Note: the PDK is modified. The flow below ran on IHP SG13G2 with a modified .lib file, in which the cells' delays, pin capacitances and power were randomly rescaled. The results are therefore not those of the original IHP SG13G2. The other PDK files (.lef, .gds, wire RC) are unchanged.

==> config.mk <==
export PLATFORM = ihp-sg13g2
export DESIGN_NAME = seg7_card_decoder
export DESIGN_NICKNAME = d
export VERILOG_FILES = /design/src/rtl/card_pkg.sv /design/src/rtl/seg7_to_card.sv /design/src/rtl/seg7_card_decoder.sv
export SDC_FILE = /design/constraint.sdc
export NUM_CORES = 1
export LEC_CHECK = 0
export ABC_AREA = 1
export BUFFER_PORTS_ARGS = -buffer_cell sg13g2_buf_1
export CORE_AREA = 22 22 85 88
export CTS_CLUSTER_SIZE = 5
export DETAILED_ROUTE_END_ITERATION = 10
export DIE_AREA = 0 0 107 110
export LIB_FILES = /design/modified/sg13g2_stdcell_typ_1p20V_25C.lib
export PLACE_DENSITY_LB_ADDON = 0.1
export SYNTH_ARGS = -nofsm -noshare
export SYNTH_HDL_FRONTEND = slang
export SYNTH_HIERARCHICAL = 1
export SYNTH_SLANG_ARGS = --single-unit
==> constraint.sdc <==
create_clock -name slow_clock -period 0.8 [get_ports slow_clock]
set_input_delay 0.16 -clock slow_clock [delete_from_list [all_inputs] [get_ports slow_clock]]
set_output_delay 0.16 -clock slow_clock [all_outputs]
set_load 0.01 [all_outputs]
==> src/rtl/card_pkg.sv <==
// Card codes, active-low seven-segment patterns ({g,f,e,d,c,b,a}) and the
// baccarat-style card value used by the hand score.
package card_pkg;

  typedef enum logic {IDLE = 1'b0, PRESENT = 1'b1} state_t;

  localparam logic [3:0] CARD_NONE = 4'd0;
  localparam logic [3:0] CARD_A    = 4'd1;
  localparam logic [3:0] CARD_2    = 4'd2;
  localparam logic [3:0] CARD_3    = 4'd3;
  localparam logic [3:0] CARD_4    = 4'd4;
  localparam logic [3:0] CARD_5    = 4'd5;
  localparam logic [3:0] CARD_6    = 4'd6;
  localparam logic [3:0] CARD_7    = 4'd7;
  localparam logic [3:0] CARD_8    = 4'd8;
  localparam logic [3:0] CARD_9    = 4'd9;
  localparam logic [3:0] CARD_10   = 4'd10;
  localparam logic [3:0] CARD_J    = 4'd11;
  localparam logic [3:0] CARD_Q    = 4'd12;
  localparam logic [3:0] CARD_K    = 4'd13;

  localparam logic [6:0] SEG_A     = 7'b0001000;
  localparam logic [6:0] SEG_2     = 7'b0100100;
  localparam logic [6:0] SEG_3     = 7'b0110000;
  localparam logic [6:0] SEG_4     = 7'b0011001;
  localparam logic [6:0] SEG_5     = 7'b0010010;
  localparam logic [6:0] SEG_6     = 7'b0000010;
  localparam logic [6:0] SEG_7     = 7'b1111000;
  localparam logic [6:0] SEG_8     = 7'b0000000;
  localparam logic [6:0] SEG_9     = 7'b0010000;
  localparam logic [6:0] SEG_10    = 7'b1000000;
  localparam logic [6:0] SEG_J     = 7'b1100001;
  localparam logic [6:0] SEG_Q     = 7'b0011000;
  localparam logic [6:0] SEG_K     = 7'b0001001;
  localparam logic [6:0] SEG_BLANK = 7'b1111111;

  // Ten and the court cards count zero; everything else counts face value.
  function automatic logic [3:0] card_value(input logic [3:0] code);
    card_value = (code >= CARD_A && code <= CARD_9) ? code : 4'd0;
  endfunction

endpackage

==> src/rtl/seg7_to_card.sv <==
// Combinational seven-segment to card-code decoder; blank and unknown
// patterns are reported separately so the FSM can treat them differently.
module seg7_to_card
  import card_pkg::*;
(
  input  logic [6:0] i_seg,
  output logic       o_legal,
  output logic       o_blank,
  output logic [3:0] o_code
);

  always_comb begin
    o_legal = 1'b1;
    o_blank = 1'b0;
    o_code  = CARD_NONE;
    case (i_seg)
      SEG_A:     o_code = CARD_A;
      SEG_2:     o_code = CARD_2;
      SEG_3:     o_code = CARD_3;
      SEG_4:     o_code = CARD_4;
      SEG_5:     o_code = CARD_5;
      SEG_6:     o_code = CARD_6;
      SEG_7:     o_code = CARD_7;
      SEG_8:     o_code = CARD_8;
      SEG_9:     o_code = CARD_9;
      SEG_10:    o_code = CARD_10;
      SEG_J:     o_code = CARD_J;
      SEG_Q:     o_code = CARD_Q;
      SEG_K:     o_code = CARD_K;
      SEG_BLANK: begin
        o_legal = 1'b0;
        o_blank = 1'b1;
      end
      default:   o_legal = 1'b0;
    endcase
  end

endmodule

==> src/rtl/seg7_card_decoder.sv <==
// Accepts seven-segment card patterns, presents decoded cards with a
// valid/ready handshake and, when SEG7_SCORE_EN is defined, keeps a 3-card hand score.
module seg7_card_decoder
  import card_pkg::*;
(
  input  logic       slow_clock,
  input  logic       resetb,
  input  logic [6:0] seg_in,
  input  logic       seg_valid,
  output logic       seg_ready,
  input  logic       clear_hand,
  output logic [3:0] card_out,
  output logic       card_valid,
  input  logic       out_ready,
  output logic       err,
  output logic [3:0] score,
  output logic [1:0] hand_count
);

  logic       w_legal, w_blank, w_room, w_accept, w_take;
  logic [3:0] w_code;
  state_t     r_state;
  logic [3:0] r_card_out;
  logic       r_card_valid, r_err;

  seg7_to_card u_dec (
    .i_seg   (seg_in),
    .o_legal (w_legal),
    .o_blank (w_blank),
    .o_code  (w_code)
  );

  assign seg_ready  = resetb & (r_state == IDLE) & ~clear_hand & w_room;
  assign w_accept   = seg_valid & seg_ready;
  assign w_take     = (r_state == PRESENT) & out_ready & ~clear_hand;
  assign card_out   = r_card_out;
  assign card_valid = r_card_valid;
  assign err        = r_err;

  always_ff @(posedge slow_clock or negedge resetb) begin
    if (!resetb) begin
      r_state      <= IDLE;
      r_card_out   <= CARD_NONE;
      r_card_valid <= 1'b0;
      r_err        <= 1'b0;
    end else if (clear_hand) begin
      r_state      <= IDLE;
      r_card_valid <= 1'b0;
      r_err        <= 1'b0;
    end else begin
      case (r_state)
        IDLE: if (w_accept) begin
          if (w_legal) begin
            r_card_out   <= w_code;
            r_card_valid <= 1'b1;
            r_state      <= PRESENT;
          end else if (!w_blank) begin
            r_err <= 1'b1;
          end
        end
        PRESENT: if (w_take) begin
          r_card_valid <= 1'b0;
          r_state      <= IDLE;
        end
        default: r_state <= IDLE;
      endcase
    end
  end

`ifdef SEG7_SCORE_EN
  logic [3:0] r_score, w_score_nxt;
  logic [1:0] r_hand_count;
  logic [4:0] w_sum;

  assign w_sum       = {1'b0, r_score} + {1'b0, card_value(r_card_out)};
  assign w_score_nxt = (w_sum >= 5'd10) ? 4'(w_sum - 5'd10) : w_sum[3:0];
  assign w_room      = (r_hand_count != 2'd3);
  assign score       = r_score;
  assign hand_count  = r_hand_count;

  always_ff @(posedge slow_clock or negedge resetb) begin
    if (!resetb) begin
      r_score      <= 4'd0;
      r_hand_count <= 2'd0;
    end else if (clear_hand) begin
      r_score      <= 4'd0;
      r_hand_count <= 2'd0;
    end else if (w_take) begin
      r_score      <= w_score_nxt;
      r_hand_count <= r_hand_count + 2'd1;
    end
  end
`else
  assign w_room     = 1'b1;
  assign score      = 4'd0;
  assign hand_count = 2'd0;
`endif

endmodule

==> ihp-sg13g2_excerpts/config.mk <==
# Some lines of ihp-sg13g2/config.mk
# The design's config.mk overrides what is set with ?=.
export DONT_USE_CELLS += \
sg13g2_lgcp_1 \
sg13g2_sighold \
sg13g2_slgcp_1 \
sg13g2_dfrbp_2
export IO_PLACER_V ?= Metal2
export IO_PLACER_H ?= Metal3
export CORE_MARGIN ?= 17.5
export PLACE_DENSITY ?= 0.65
export MIN_ROUTING_LAYER    ?= Metal2
export MAX_ROUTING_LAYER    ?= Metal5
==> ihp-sg13g2_excerpts/tech.lef <==
# Some lines of ihp-sg13g2/lef/sg13g2_tech.lef
LAYER Metal1
  TYPE ROUTING ;
  DIRECTION HORIZONTAL ;
  PITCH 0.42 ;
  WIDTH 0.16 ;
END Metal1
LAYER Metal2
  TYPE ROUTING ;
  DIRECTION VERTICAL ;
  PITCH 0.48 ;
  WIDTH 0.20 ;
END Metal2
LAYER Metal3
  TYPE ROUTING ;
  DIRECTION HORIZONTAL ;
  PITCH 0.42 ;
  WIDTH 0.20 ;
END Metal3
LAYER Metal4
  TYPE ROUTING ;
  DIRECTION VERTICAL ;
  PITCH 0.48 ;
  WIDTH 0.20 ;
END Metal4
LAYER Metal5
  TYPE ROUTING ;
  DIRECTION HORIZONTAL ;
  PITCH 0.42 ;
  WIDTH 0.20 ;
END Metal5
# Some lines of ihp-sg13g2/lef/sg13g2_stdcell.lef
SITE CoreSite
  CLASS CORE ;
  SIZE 0.48 BY 3.78 ;
END CoreSite
==> ihp-sg13g2_excerpts/setRC.tcl <==
# Some lines of ihp-sg13g2/setRC.tcl
# kohm/um and pF/um, for estimates until the routed wires are extracted.
set_layer_rc -layer Metal2 -resistance 2.53519E-03 -capacitance 1.69121E-04
set_layer_rc -layer Metal3 -resistance 1.54329E-03 -capacitance 1.82832E-04
set_layer_rc -layer Metal4 -resistance 6.31424E-04 -capacitance 1.66454E-04
set_layer_rc -layer Metal5 -resistance 6.84051E-04 -capacitance 8.57431E-05
set_wire_rc -signal -resistance 2.07259E-03 -capacitance 1.73072E-04
set_wire_rc -clock -resistance 2.48603E-03 -capacitance 1.44812E-04
==> ihp-sg13g2_excerpts/modified/cells.lib <==
/* modified .lib: these are not the original PDK's values */
/* Excerpt of the modified library that the flow read. Cells: for some kinds of gate, the type with
   the most instances after synthesis (run 1). It also covers part of the worst setup path after
   synthesis (run 1). Delay tables are given for some arcs of that path, cut to the rows and columns
   near its slews and loads. The other tables are samples, cut to their first index points. Other
   cells, attributes and tables are omitted. */
/* /design/modified/sg13g2_stdcell_typ_1p20V_25C.lib (modified) */
library (sg13g2_stdcell_typ_1p20V_25C) {
  delay_model : table_lookup;
  capacitive_load_unit (1,pf);
  leakage_power_unit : "1pW";
  time_unit : "1ns";
  voltage_unit : "1V";
  nom_voltage : 1.2;
  power_lut_template (POWER_7x7ds1) {
    variable_1 : input_transition_time;
    variable_2 : total_output_net_capacitance;
  }
  lu_table_template (TIMING_DELAY_7x7ds1) {
    variable_1 : input_net_transition;
    variable_2 : total_output_net_capacitance;
  }
  power_lut_template (passive_POWER_7x1ds1) {
    variable_1 : input_transition_time;
  }
  cell (sg13g2_and2_1) {
    area : 9.072;
    cell_leakage_power : 196.782;
    pin (X) {
      direction : "output";
      function : "(A*B)";
      timing () {
        related_pin : "B";
        timing_sense : positive_unate;
        timing_type : combinational;
        cell_rise (TIMING_DELAY_7x7ds1) {
          index_1 ("0.0186, 0.0966");
          index_2 ("0.001, 0.0234");
          values ( \
            "0.0439359, 0.0866183", \
            "0.0631048, 0.106277" \
          );
        }
      }
      internal_power () {
        related_pin : "B";
        rise_power (POWER_7x7ds1) {
          index_1 ("0.0186, 0.0966, 0.174");
          index_2 ("0.001, 0.0234, 0.039");
          values ( \
            "0.00675434, 0.00710222, 0.00710425", \
            "0.00654124, 0.00685266, 0.00693592", \
            "0.00650242, 0.00676201, 0.00679206" \
          );
        }
      }
    }
    pin (A) {
      direction : "input";
      capacitance : 0.00274596;
      rise_capacitance : 0.00274792;
      fall_capacitance : 0.002744;
    }
    pin (B) {
      direction : "input";
      capacitance : 0.00273901;
      rise_capacitance : 0.00279666;
      fall_capacitance : 0.00268136;
    }
  }
  cell (sg13g2_and3_1) {
    area : 12.7008;
    pin (X) {
      direction : "output";
      function : "(A*B*C)";
      timing () {
        related_pin : "C";
        timing_sense : positive_unate;
        timing_type : combinational;
        cell_rise (TIMING_DELAY_7x7ds1) {
          index_1 ("0.0186, 0.0966, 0.174");
          index_2 ("0.001, 0.0234");
          values ( \
            "0.0638389, 0.110561", \
            "0.08184, 0.128967", \
            "0.094723, 0.142754" \
          );
        }
      }
    }
    pin (A) {
      direction : "input";
      capacitance : 0.00273858;
      rise_capacitance : 0.00273089;
      fall_capacitance : 0.00274626;
    }
    pin (B) {
      direction : "input";
      capacitance : 0.00271556;
      rise_capacitance : 0.00276105;
      fall_capacitance : 0.00267007;
    }
    pin (C) {
      direction : "input";
      capacitance : 0.00272428;
      rise_capacitance : 0.00278274;
      fall_capacitance : 0.00266582;
    }
  }
  cell (sg13g2_buf_1) {
    area : 7.2576;
    cell_leakage_power : 135.69;
    pin (X) {
      direction : "output";
      function : "A";
      timing () {
        related_pin : "A";
        timing_sense : positive_unate;
        timing_type : combinational;
        cell_rise (TIMING_DELAY_7x7ds1) {
          index_1 ("0.0186, 0.0966");
          index_2 ("0.001, 0.0234");
          values ( \
            "0.0457248, 0.10609", \
            "0.0763364, 0.13729" \
          );
        }
      }
    }
    pin (A) {
      direction : "input";
      capacitance : 0.002535;
      rise_capacitance : 0.00256786;
      fall_capacitance : 0.00250214;
    }
  }
  cell (sg13g2_dfrbpq_1) {
    area : 48.9888;
    cell_leakage_power : 714.722;
    pin (Q) {
      direction : "output";
      function : "IQ";
      timing () {
        related_pin : "CLK";
        timing_sense : non_unate;
        timing_type : rising_edge;
        cell_rise (TIMING_DELAY_7x7ds1) {
          index_1 ("0.0186, 0.0966, 0.174");
          index_2 ("0.001, 0.0234, 0.039");
          values ( \
            "0.126613, 0.17946, 0.214546", \
            "0.157045, 0.210359, 0.245539", \
            "0.177837, 0.231053, 0.266224" \
          );
        }
      }
    }
    pin (CLK) {
      direction : "input";
      capacitance : 0.00315744;
      rise_capacitance : 0.00338506;
      fall_capacitance : 0.00289187;
      internal_power () {
        rise_power (passive_POWER_7x1ds1) {
          index_1 ("0.0186, 0.0966");
          values ( \
            "0.00784323, 0.00756895" \
          );
        }
      }
    }
    pin (D) {
      direction : "input";
      capacitance : 0.00161837;
      rise_capacitance : 0.00160686;
      fall_capacitance : 0.00162988;
    }
    pin (RESET_B) {
      direction : "input";
      capacitance : 0.00579879;
      rise_capacitance : 0.00581011;
      fall_capacitance : 0.00578935;
    }
    ff (IQ,IQN) {
      clear : "RESET_B'";
      clocked_on : "CLK";
      next_state : "D";
    }
  }
  cell (sg13g2_inv_1) {
    area : 5.4432;
    cell_leakage_power : 58.593;
    pin (Y) {
      direction : "output";
      function : "!(A)";
    }
    pin (A) {
      direction : "input";
      capacitance : 0.0041578;
      rise_capacitance : 0.00423284;
      fall_capacitance : 0.00408278;
    }
  }
  cell (sg13g2_inv_4) {
    area : 10.8864;
    pin (Y) {
      direction : "output";
      function : "!(A)";
      timing () {
        related_pin : "A";
        timing_sense : negative_unate;
        timing_type : combinational;
        cell_fall (TIMING_DELAY_7x7ds1) {
          index_1 ("0.0186, 0.0966, 0.174");
          index_2 ("0.001, 0.0936");
          values ( \
            "0.0107346, 0.0475954", \
            "0.021107, 0.0776668", \
            "0.0263564, 0.100074" \
          );
        }
      }
    }
    pin (A) {
      direction : "input";
      capacitance : 0.0162706;
      rise_capacitance : 0.0165623;
      fall_capacitance : 0.0159787;
    }
  }
  cell (sg13g2_nand2_2) {
    area : 10.8864;
    pin (Y) {
      direction : "output";
      function : "!(A*B)";
      timing () {
        related_pin : "A";
        timing_sense : negative_unate;
        timing_type : combinational;
        cell_fall (TIMING_DELAY_7x7ds1) {
          index_1 ("0.0186, 0.0966");
          index_2 ("0.001, 0.0468");
          values ( \
            "0.0272038, 0.125917", \
            "0.0476909, 0.166487" \
          );
        }
      }
    }
    pin (A) {
      direction : "input";
      capacitance : 0.0065422;
      rise_capacitance : 0.00665054;
      fall_capacitance : 0.00643387;
    }
    pin (B) {
      direction : "input";
      capacitance : 0.00668436;
      rise_capacitance : 0.0069642;
      fall_capacitance : 0.00640452;
    }
  }
  cell (sg13g2_nand3_1) {
    area : 9.072;
    cell_leakage_power : 122.931;
    pin (Y) {
      direction : "output";
      function : "!(A*B*C)";
    }
    pin (A) {
      direction : "input";
      capacitance : 0.00336933;
      rise_capacitance : 0.00341142;
      fall_capacitance : 0.00332725;
    }
    pin (B) {
      direction : "input";
      capacitance : 0.0035211;
      rise_capacitance : 0.00364444;
      fall_capacitance : 0.00339776;
    }
    pin (C) {
      direction : "input";
      capacitance : 0.00348563;
      rise_capacitance : 0.00362729;
      fall_capacitance : 0.00334397;
    }
  }
  cell (sg13g2_nor2_1) {
    area : 7.2576;
    cell_leakage_power : 124.385;
    pin (Y) {
      direction : "output";
      function : "!(A+B)";
      timing () {
        related_pin : "A";
        timing_sense : negative_unate;
        timing_type : combinational;
        cell_rise (TIMING_DELAY_7x7ds1) {
          index_1 ("0.0186, 0.0966");
          index_2 ("0.001, 0.0234");
          values ( \
            "0.0469816, 0.193667", \
            "0.0734839, 0.228525" \
          );
        }
      }
    }
    pin (A) {
      direction : "input";
      capacitance : 0.00389207;
      rise_capacitance : 0.00385559;
      fall_capacitance : 0.00392855;
    }
    pin (B) {
      direction : "input";
      capacitance : 0.0037364;
      rise_capacitance : 0.00383075;
      fall_capacitance : 0.00364204;
    }
  }
  cell (sg13g2_o21ai_1) {
    area : 9.072;
    cell_leakage_power : 205.157;
    pin (Y) {
      direction : "output";
      function : "!((A1+A2)*B1)";
      timing () {
        related_pin : "A2";
        timing_sense : negative_unate;
        timing_type : combinational;
        cell_fall (TIMING_DELAY_7x7ds1) {
          index_1 ("0.0186, 0.0966");
          index_2 ("0.001, 0.0234");
          values ( \
            "0.0247731, 0.084214", \
            "0.0394163, 0.106307" \
          );
        }
      }
      internal_power () {
        related_pin : "B1";
        rise_power (POWER_7x7ds1) {
          index_1 ("0.0186, 0.0966, 0.174");
          index_2 ("0.001, 0.0234, 0.039");
          values ( \
            "0.00179519, 0.00233957, 0.00233149", \
            "0.00163261, 0.00208938, 0.00213069", \
            "0.00178979, 0.00193604, 0.00208058" \
          );
        }
      }
    }
    pin (A1) {
      direction : "input";
      capacitance : 0.00458531;
      rise_capacitance : 0.00471128;
      fall_capacitance : 0.00445933;
    }
    pin (A2) {
      direction : "input";
      capacitance : 0.00454322;
      rise_capacitance : 0.00479745;
      fall_capacitance : 0.00428898;
    }
    pin (B1) {
      direction : "input";
      capacitance : 0.0043651;
      rise_capacitance : 0.00448748;
      fall_capacitance : 0.00424271;
    }
  }
  cell (sg13g2_tielo) {
    area : 7.2576;
    cell_leakage_power : 79.2518;
    pin (L_LO) {
      direction : "output";
      function : "0";
    }
  }
}
(results with the modified .lib)
* Cells and area after synthesis (run 1), for the excerpt's cell types
Cells by type:
- and2_1 | number 20, total area 181.4 um^2
- inv_1 | number 16, total area 87.1 um^2
- o21ai_1 | number 11, total area 99.8 um^2
- nand3_1 | number 10, total area 90.7 um^2
- dfrbpq_1 | number 7, total area 342.9 um^2
- buf_1 | number 6, total area 43.5 um^2
- nand2_2 | number 5, total area 54.4 um^2
- and3_1 | number 4, total area 50.8 um^2
- nor2_1 | number 4, total area 29.0 um^2
- inv_4 | number 1, total area 10.9 um^2
- tielo | number 1, total area 7.3 um^2
- types not in the excerpt (7) | number 23, total area 210.5 um^2
- all cells | number 108, total area 1208.4 um^2

* Worst setup path after synthesis (run 1), arc by arc
Ideal clock, no wire load.
Start of the path: kind in2reg, arrival at the input port 0.1600 ns
Arc by arc:
- inv_4 | timing arc A to Y, transitions rise to fall, input transition 0.0000 ns, fanout 4, load capacitance 0.0130 pF, cell delay 0.0124 ns, arrival at the output 0.1724 ns
- and2_2 | timing arc A to X, transitions fall to fall, input transition 0.0087 ns, fanout 5, load capacitance 0.0149 pF, cell delay 0.0523 ns, arrival at the output 0.2247 ns
- and2_2 | timing arc A to X, transitions fall to fall, input transition 0.0237 ns, fanout 3, load capacitance 0.0142 pF, cell delay 0.0562 ns, arrival at the output 0.2810 ns
- nand2_2 | timing arc A to Y, transitions fall to rise, input transition 0.0232 ns, fanout 1, load capacitance 0.0028 pF, cell delay 0.0237 ns, arrival at the output 0.3047 ns
- and2_1 | timing arc B to X, transitions rise to rise, input transition 0.0195 ns, fanout 2, load capacitance 0.0064 pF, cell delay 0.0544 ns, arrival at the output 0.3591 ns
- and2_1 | timing arc A to X, transitions rise to rise, input transition 0.0246 ns, fanout 2, load capacitance 0.0062 pF, cell delay 0.0525 ns, arrival at the output 0.4116 ns
- and2_1 | timing arc A to X, transitions rise to rise, input transition 0.0243 ns, fanout 1, load capacitance 0.0066 pF, cell delay 0.0533 ns, arrival at the output 0.4649 ns
- nand2_2 | timing arc A to Y, transitions rise to fall, input transition 0.0252 ns, fanout 7, load capacitance 0.0243 pF, cell delay 0.0800 ns, arrival at the output 0.5449 ns
- nor2_1 | timing arc A to Y, transitions fall to rise, input transition 0.0816 ns, fanout 1, load capacitance 0.0028 pF, cell delay 0.0806 ns, arrival at the output 0.6255 ns
- and3_1 | timing arc C to X, transitions rise to rise, input transition 0.0543 ns, fanout 1, load capacitance 0.0048 pF, cell delay 0.0800 ns, arrival at the output 0.7055 ns
- o21ai_1 | timing arc A2 to Y, transitions rise to fall, input transition 0.0244 ns, fanout 1, load capacitance 0.0041 pF, cell delay 0.0341 ns, arrival at the output 0.7396 ns
- inv_1 | timing arc A to Y, transitions fall to rise, input transition 0.0301 ns, fanout 1, load capacitance 0.0016 pF, cell delay 0.0167 ns, arrival at the output 0.7563 ns
At the end point: data arrival time 0.7563 ns, required time 0.7086 ns, slack -0.0477 ns

(results with the modified .lib)
==> reports/metrics.cfg, run 1 <==
[detailed_routing]
first_pass_iters = 4
ant_nets = 0
vias_per_cell = 4.532
route.metal3.wl_um = 926
drc = 0
metal4_length_um = 76
first_iter_violations = 21
wl_um = 2658
routedWlPerCell_um = 17.04
wl_metal2_um = 1655
num_vias = 707

[cts]
cts_hold_buf = 0
root_buffer = buf_2
cts_max_path_buffers = 2
cts_tree = done
cts_made_buffers = 3
worstSkewPairLatency_ps = 140
clkSinkCount = 7
clk_pin_slew_ps = 40
cts_max_level = 1

[status]
outcome = completed

[floorplan]
start_util_pct = 29.91
io_pins = 25
rows = 17
coreArea_sq_um = 4041
die_x_um = 107
tap_cells = 0
dieArea_sq_um = 11770
fp.dieH_um = 110

[timing]
setup_tns_ps = 0
setup_violations = 0
worst_pin_slew_ps = 169.4
fin_crit_ps = 782.9
skew_ps = 3.536
drv_slew = 0
timing.fmax_ghz = 1.277
rsz0062_at_grt = yes
relSlewSlack_pct = 93.24
fin_crit_sh_pct = 97.86
fin_ws_ps = 17.09
hold_violations = 0
drv_fanout = 0

[setup_path]
startpoint_type = input port
reg2reg_from = r_state$_DFF_PN0_
critPathMaxStageDelay_ps = 90
cp-startpoint = seg_in[2]
rr_worst_depth = 5
cpMostUsedCell = and2_1
critPathSlowestCell = and3_1
crit_arrival_ps = 840
critPathRequiredTime_ps = 850
cp_cell_sequence = buf_2, inv_4, and2_1, and2_1, nand2_1, and2_1, and3_1, nand2_2, nor2_1, and3_1, o21ai_1, inv_1
critPathMaxFanout = 5
end_kind = register
crit_type = in -> reg

[final_layout]
synthToLayoutAreaGrowth_pct = 38.59
drive_above_1_share_pct = 21.15
antenna_cells = 0
fin_nets = 169
final_core_util_pct = 41.45

[grt]
grt_overflow = 0
grt_pass1_wl_um = 4312
track_usage_pct = 3.352
use_metal3_pct = 4.013
grt_pass1_vias = 752
grt_max_degree = 7
grt_util_metal4_pct = 0
busiest_layer = Metal2
antenna_found_initial = 0
globalRoutemetal2Util_pct = 10.09

[place]
detailed_place_hpwl_um = 2271
port_buffers = 18
place.gp.congestion = 0.4791
pre_cts_ws_ps = -194.2

[logic_synthesis]
yosysWarnings = 4
syn_area_sq_um = 1208
synth-seq-cells = 7
synth_top_cell_area_share_pct = 28.38
synth_area_leaders = dfrbpq_1 (28%), and2_1 (15%), o21ai_1 (8.3%)
yosysSeqAreaShare_pct = 28.38
avgSynthCellArea_sq_um = 11.19
synth_top_area_cell = dfrbpq_1
synth_cell_types = 18
synthCells = 108

[power_and_ir_drop]
combPwrFrac_pct = 31.0
leakagePower_nw = 205.5
total_power_w = 0.0008480
seqPwrFrac_pct = 49.2
power_density_nw_per_um2 = 506.4
clkPwrFrac_pct = 19.8
switching_share_pct = 29.90
p_switching_w = 0.0002536
peakVddDrop_v = 0.001175
intPower_w = 0.0005942

[worst_hold_path]
min_path_type = in -> reg
worstHoldPathCells = 4
hp-start = clear_hand

[job]
drv_cap = 0

## layout make-up
class	instances	area, sq um
multi-input combinational	71	673.1
tie	6	43.55
clock buffer	4	36.29
timing repair buffer	45	415.5
inverter	23	163.3
fill	291	2366
sequential	7	342.9
## flip-flops by register name (all words and copies together), names as in the netlist
register,cells
card_out,4
card_valid,1
err,1
r_state,1
## worst paths after layout
path	to	slack [ps]
setup / recovery	err$_DFFE_PN0P_	20
min in group asynchronous	err$_DFFE_PN0P_	210
hold reg to reg	card_valid$_DFFE_PN0P_	250
setup reg to reg	card_out[1]$_DFFE_PN0P_	210
hold / removal	err$_DFFE_PN0P_	180
max in group asynchronous	card_out[2]$_DFFE_PN0P_	370
## stage by stage
| step | cell area (sq um) | cells | hold slack, ps |
|---|---|---|---|
| CTS | 1615 | 157 | 175.1 |
| detailed placement | 1513 | 150 | 241.0 |
| finish | 1675 | 156 | 177.1 |
| global route | 1675 | 156 | 185.7 |
| global placement | 1513 | 150 | 237.6 |
| floorplan | 1245 | 113 | 238.6 |
## cell families after synthesis
| group | Yosys count | synth area share (%) |
|---|---|---|
| simple gates | 60 | 47.45 |
| buf+inv | 29 | 15.32 |
| compound gates | 11 | 8.258 |
| flops | 7 | 28.38 |
| other cells | 1 | 0.6006 |
## Yosys cell counts
library cell  count
nand3_1          10
dfrbpq_1          7
o21ai_1          11
nor2_2            2
and3_2            3
nand2_1           7
inv_2             6
inv_1            16
and2_1           20
nor2_1            4
inv_4             1
nor3_1            1
nand2_2           5
tielo             1
and3_1            4
buf_1             6
and4_1            1
and2_2            3
## timing repair
item	CTS	global route
setup endpoints to repair	6	6
resized for setup	8	8
pin swaps	7	11
setup buffers	3	0
## worst max-delay path: cells and delay by family
| kind | cells | cell delay, ps |
|---|---|---|
| buf+inv | 3 | 110 |
| compound gates | 1 | 40 |
| simple gates | 8 | 530 |
## power groups by stage
stage	clock network, W	registers [W]	logic [W]
after detailed placement	0	0.000423	0.000239
after CTS	0.000172	0.000419	0.000253
final	0.000168	0.000417	0.000263
after global routing	0.000181	0.000425	0.000301
after floorplan	0	0.000437	0.000126
after global placement	0	0.000422	0.000238
## cell usage in the layout, fill, tap and decap left out, types with 5 or more instances in the layout
cell type | netlist | routed
o21ai_1 | 11 | 11
nand2_2 | 5 | 5
inv_1 | 16 | 16
dfrbpq_1 | 7 | 7
nand3_1 | 10 | 10
tielo | 1 | 6
nand2_1 | 7 | 7
and2_1 | 20 | 20
buf_2 | 0 | 11
buf_1 | 6 | 36
## routing by layer
metal / share of wire (%) / vias up
Metal5: 0 / -
Metal4: 2.9 / 0
Metal3: 35 / 13
Metal2: 62 / 272
Metal1: - / 422
(Power assumes the default switching activity.)
==> inputs of run 2 (changes only) <==
--- a/config.mk
+++ b/config.mk
@@ -13,6 +13,7 @@
 export DIE_AREA = 0 0 107 110
 export LIB_FILES = /design/modified/sg13g2_stdcell_typ_1p20V_25C.lib
 export PLACE_DENSITY_LB_ADDON = 0.1
+export REMOVE_ABC_BUFFERS = 1
 export SYNTH_ARGS = -nofsm -noshare
 export SYNTH_HDL_FRONTEND = slang
 export SYNTH_HIERARCHICAL = 1
(results with the modified .lib)
==> reports/metrics.cfg, run 2 (synthesis results as in run 1) <==
[timing]
fin_ws_ps = -8.964  ; -26.05 ps
rsz0062_at_grt = yes
setup_tns_ps = -9.895  ; -9.895 ps
worst_pin_slew_ps = 170.5  ; +1.127 ps
holdWs_ps = 178.7  ; +1.644 ps
drv_fanout = 0  ; unchanged
setup_violations = 3  ; +3
fin_crit_ps = 809.0  ; +26.05 ps
hold_violations = 0  ; unchanged
drv_slew = 0  ; unchanged
timing.fmax_ghz = 1.236  ; -3.2%
skew_ps = 6.194  ; +2.657 ps
relSlewSlack_pct = 93.20  ; about the same
fin_crit_sh_pct = 101.1  ; +3.3 points

[cts]
clkSinkCount = 7  ; unchanged
cts_max_path_buffers = 2  ; unchanged
cts_max_level = 1  ; unchanged
root_buffer = buf_2
clk_pin_slew_ps = 50  ; about the same
cts_made_buffers = 3  ; unchanged
worstSkewPairLatency_ps = 140  ; about the same
cts_hold_buf = 0  ; unchanged
cts_tree = done

[floorplan]
die_x_um = 107  ; unchanged
coreArea_sq_um = 4041  ; unchanged
rows = 17  ; unchanged
io_pins = 25  ; unchanged
dieArea_sq_um = 11770  ; unchanged
start_util_pct = 29.91  ; unchanged
tap_cells = 0  ; unchanged
fp.dieH_um = 110  ; unchanged

[setup_path]
critPathMaxFanout = 7  ; +2
startpoint_type = input port
critPathRequiredTime_ps = 850  ; about the same
crit_arrival_ps = 860  ; +20 ps
cp_top_family = simple AND/OR/NAND/NOR gates
critPathSlowestCell = nor2_2
cp_cell_sequence = buf_16, inv_8, nand2_2, nor2_2, nand3_1, and3_1, nand2_2, buf_1, nand3_1, and2_1
critPathMaxStageDelay_ps = 100  ; about the same
path_buf_inv = 3  ; unchanged
end_kind = register
crit_type = in -> reg

[power_and_ir_drop]
leakagePower_nw = 202.2  ; -1.6%
power_density_nw_per_um2 = 483.8  ; -4.5%
total_power_w = 0.0008752  ; +3.2%
peakVddDrop_v = 0.001347  ; +15%

[grt]
antenna_found_initial = 0  ; unchanged
track_usage_pct = 3.585  ; +0.23 points
grt_overflow = 0  ; unchanged
grt_max_degree = 8  ; +1
grt_pass1_wl_um = 4723  ; +9.5%
grt_pass1_vias = 811  ; +7.8%

[final_layout]
most-common-layout-cells = buf_1 (40), and2_1 (19), inv_1 (15)
fin_area_sq_um = 1809  ; +8.0%
synthToLayoutAreaGrowth_pct = 49.70
fin_nets = 172  ; +1.8%
drive_above_1_share_pct = 23.27  ; +2.1 points
largest_reg_flops = 4  ; unchanged
antenna_cells = 0  ; unchanged
layout_commonest_cell = buf_1

[detailed_routing]
vias_per_cell = 4.623  ; +2.0%
first_pass_iters = 4  ; unchanged
route.metal3.wl_um = 1016  ; +9.7%
routedWlPerCell_um = 17.11  ; +0.40%
num_vias = 735  ; +4.0%
top_layer = Metal4
ant_nets = 0  ; unchanged
metal4_length_um = 29  ; -62%
drc = 0  ; unchanged
wl_metal2_um = 1674  ; +1.1%
first_iter_violations = 42  ; +100%
wl_um = 2720  ; +2.3%

[job]
drv_cap = 0  ; unchanged

[place]
place.gp.congestion = 0.4954  ; +3.4%
placed_cell_area_sq_um = 1513  ; unchanged
port_buffers = 18  ; unchanged
detailed_place_hpwl_um = 2319  ; +2.1%
pre_cts_ws_ps = -202.0  ; -7.809 ps

[worst_hold_path]
min_path_type = in -> reg

[status]
violations = setup timing
outcome = complete, but fails checks

## run 2: area by class of cell
| cell class | instances | area, sq um |
|---|---|---|
| multi-input combinational | 71 | 685.8 |
| sequential | 7 | 342.9 |
| clock buffer | 4 | 36.29 |
| timing repair buffer | 48 | 528.0 |
| fill | 272 | 2232 |
| tie | 6 | 43.55 |
| inverter | 23 | 172.4 |
## run 2: worst register-to-register path, stage delays in order (launching register included)
cell and delay [ps]:
dfrbpq_1 160, inv_2 30, and3_2 100, nand2_2 100, o21ai_1 70, and2_1 50
## run 2: metal layers
metal   up-vias  GRT usage (%)
Metal4        0        0.08170
Metal3        5          4.713
Metal5        -              0
Metal1      428              -
Metal2      302          10.17
## run 2: per-stage QoR
stage,util (%),instances
after floorplan,-,107
after global placement,37.45,149
after detailed placement,37.45,149
after CTS,41.76,155
after global routing,44.77,159
final,44.77,159
## run 2: power breakdown
group / total (W) / internal (W) / switching (W)
clock: 0.000172 / 0.0000842 / 0.0000875
combinational: 0.000286 / 0.000133 / 0.000153
sequential: 0.000417 / 0.000396 / 0.0000213
## run 2: timing repair
item,CTS,global route
setup buffers,2,4
gates cloned,0,0
resized for setup,16,10
pin swaps,8,11
endpoints found under the setup margin,6,7
endpoints found under the hold margin,0,0
## run 2: final timing paths
kind | start | to | slack, ps | depth (start not counted)
min in group asynchronous | resetb | err$_DFFE_PN0P_ | 200 | 1
worst min-delay path | clear_hand | err$_DFFE_PN0P_ | 180 | 4
worst min register to register | card_valid$_DFFE_PN0P_ | card_valid$_DFFE_PN0P_ | 250 | 2
worst max register to register | r_state$_DFF_PN0_ | card_out[0]$_DFFE_PN0P_ | 200 | 5
worst max-delay path | seg_in[1] | card_out[2]$_DFFE_PN0P_ | -9 | 10
max in group asynchronous | resetb | card_out[2]$_DFFE_PN0P_ | 370 | 2
==> inputs of run 3 (changes only) <==
--- a/config.mk
+++ b/config.mk
@@ -7,6 +7,8 @@
 export LEC_CHECK = 0
 export ABC_AREA = 1
 export BUFFER_PORTS_ARGS = -buffer_cell sg13g2_buf_1
+export CELL_PAD_IN_SITES_DETAIL_PLACEMENT = 0
+export CELL_PAD_IN_SITES_GLOBAL_PLACEMENT = 1
 export CORE_AREA = 22 22 85 88
 export CTS_CLUSTER_SIZE = 5
 export DETAILED_ROUTE_END_ITERATION = 10
(results with the modified .lib)
==> reports/metrics.cfg, run 3 (synthesis results as in run 1) <==
[status]
outcome = completed

[power_and_ir_drop]
switching_share_pct = 30.03  ; +0.083 points
seqPwrFrac_pct = 48.2  ; +0.5 points
intPower_w = 0.0006053  ; -1.2%
clkPwrFrac_pct = 19.7  ; about the same
leakagePower_nw = 205.9  ; +1.8%
p_switching_w = 0.0002599  ; -0.85%
power_density_nw_per_um2 = 492.2  ; +1.7%
combPwrFrac_pct = 32.0  ; -0.7 points
peakVddDrop_v = 0.001235  ; -8.3%

[setup_path]
crit_type = in -> reg
critPathMaxStageDelay_ps = 100  ; about the same
rr_worst_depth = 5  ; unchanged
crit_arrival_ps = 850  ; about the same
startpoint_type = input port
critPathSlowestCell = and3_1
rrSetupSlack_ps = 200  ; about the same
cp-startpoint = seg_in[1]
critPathMaxFanout = 4  ; -3
cp_cell_sequence = buf_16, inv_8, nand2_2, buf_2, nor2_2, o21ai_1, and3_1, nand2_2, buf_1, and3_1, o21ai_1, inv_1
reg2reg_from = r_state$_DFF_PN0_
reg2reg_to = card_out[3]$_DFFE_PN0P_
end_kind = register
critPathRequiredTime_ps = 860  ; about the same

[grt]
grt_overflow = 0  ; unchanged
track_usage_pct = 3.379  ; -0.21 points
grt_max_degree = 6  ; -2
grt_pass1_wl_um = 4435  ; -6.1%
antenna_found_initial = 0  ; unchanged
grt_pass1_vias = 780  ; -3.8%

[timing]
drv_slew = 0  ; unchanged
skew_ps = 6.466  ; +0.2726 ps
relSlewSlack_pct = 93.33  ; +0.13 points
drv_fanout = 0  ; unchanged
rsz0062_at_grt = yes
fin_crit_ps = 790.7  ; -18.31 ps
timing.fmax_ghz = 1.265  ; +2.3%
worst_pin_slew_ps = 167.3  ; -3.162 ps
fin_crit_sh_pct = 98.83  ; -2.3 points
setup_violations = 0  ; -3
setup_tns_ps = 0  ; +9.895 ps
hold_violations = 0  ; unchanged
holdWs_ps = 178.5  ; -0.1940 ps

[final_layout]
drive_above_1_share_pct = 24.05  ; +0.78 points
antenna_cells = 0  ; unchanged
layout_commonest_cell = buf_1
synthToLayoutAreaGrowth_pct = 45.50
final_cells = 158  ; -0.63%
fin_nets = 171  ; -0.58%
largest_reg_flops = 4  ; unchanged
most-common-layout-cells = buf_1 (37), and2_1 (20), inv_1 (16)

[floorplan]
fp.dieH_um = 110  ; unchanged
dieArea_sq_um = 11770  ; unchanged
start_util_pct = 29.91  ; unchanged
die_x_um = 107  ; unchanged
coreArea_sq_um = 4041  ; unchanged
tap_cells = 0  ; unchanged
io_pins = 25  ; unchanged
rows = 17  ; unchanged

[cts]
cts_hold_buf = 0  ; unchanged
clk_pin_slew_ps = 50  ; about the same
cts_max_path_buffers = 2  ; unchanged
root_buffer = buf_2
cts_tree = done
cts_made_buffers = 3  ; unchanged
clkSinkCount = 7  ; unchanged
worstSkewPairLatency_ps = 140  ; about the same
cts_max_level = 1  ; unchanged

[detailed_routing]
ant_nets = 0  ; unchanged
vias_per_cell = 4.557  ; -1.4%
num_vias = 720  ; -2.0%
first_pass_iters = 4  ; unchanged
routedWlPerCell_um = 16.69  ; -2.4%
wl_um = 2637  ; -3.1%
drc = 0  ; unchanged
first_iter_violations = 21  ; -50%
wl_metal2_um = 1597  ; -4.6%
metal4_length_um = 41  ; +41%
top_layer = Metal4
route.metal3.wl_um = 998  ; -1.8%

[worst_hold_path]
hp-start = clear_hand
worstHoldPathCells = 4  ; unchanged
hold_path_end = err$_DFFE_PN0P_
min_path_type = in -> reg

[job]
drv_cap = 0  ; unchanged

[place]
place.gp.congestion = 0.4786  ; -3.4%
port_buffers = 18  ; unchanged
dp.cells = 150  ; +0.67%
detailed_place_hpwl_um = 2314  ; -0.22%

run 3: worst max-delay path: cells and delay by family:
family	cells	cell delay (ps)
AO/OA/AOI/OAI	2	130
buffers and inverters	5	230
AND/OR/NAND/NOR	5	320
run 3: timing repair:
action	in CTS	in global routing
gates resized for setup	11	15
endpoints found under the setup margin	6	7
setup buffers	1	3
pin swaps	7	14
cloned	0	0
run 3: worst max path at each step:
| stage | endpoint | slack, ps | cells after the start |
|---|---|---|---|
| finish | card_valid$_DFFE_PN0P_ | 9 | 12 |
| global route | card_out[1]$_DFFE_PN0P_ | -70 | 10 |
| detailed placement | card_out[1]$_DFFE_PN0P_ | -200 | 10 |
| CTS | card_out[1]$_DFFE_PN0P_ | 0.8 | 10 |
| global placement | card_out[1]$_DFFE_PN0P_ | -200 | 10 |
| floorplan | err$_DFFE_PN0P_ | -50 | 12 |
run 3: cell type report:
type,count,area [sq um]
Timing Repair Buffer,47,480.8
Clock buffer,4,36.29
Sequential cell,7,342.9
Inverter,23,166.9
Fill cell,272,2283
Tie cell,6,43.55
Multi-Input combinational cell,71,687.7
run 3: per-layer routing:
metal / up-vias / global-route usage [%]
Metal5: - / 0
Metal4: 0 / 0
Metal3: 8 / 4.490
Metal2: 285 / 9.600
Metal1: 427 / -
run 3: through the flow:
step | area (sq um) | power [W] | util, % | setup slack (ps)
floorplan | 1201 | 0.0005577 | - | -47.73
global placement | 1515 | 0.0006591 | 37.49 | -197.1
detailed placement | 1515 | 0.0006634 | 37.49 | -195.2
CTS | 1620 | 0.0008509 | 40.10 | 0.8465
global route | 1758 | 0.0009180 | 43.51 | -65.83
finish | 1758 | 0.0008653 | 43.51 | 9.344
run 3: power groups by stage:
| stage | Clock [W] | Combinational, W | Sequential, W |
|---|---|---|---|
| after global routing | 0.000184 | 0.000313 | 0.000421 |
| after CTS | 0.000175 | 0.000258 | 0.000418 |
| after floorplan | 0 | 0.000121 | 0.000437 |
| final | 0.000171 | 0.000277 | 0.000417 |
| after detailed placement | 0 | 0.000241 | 0.000422 |
| after global placement | 0 | 0.000238 | 0.000422 |
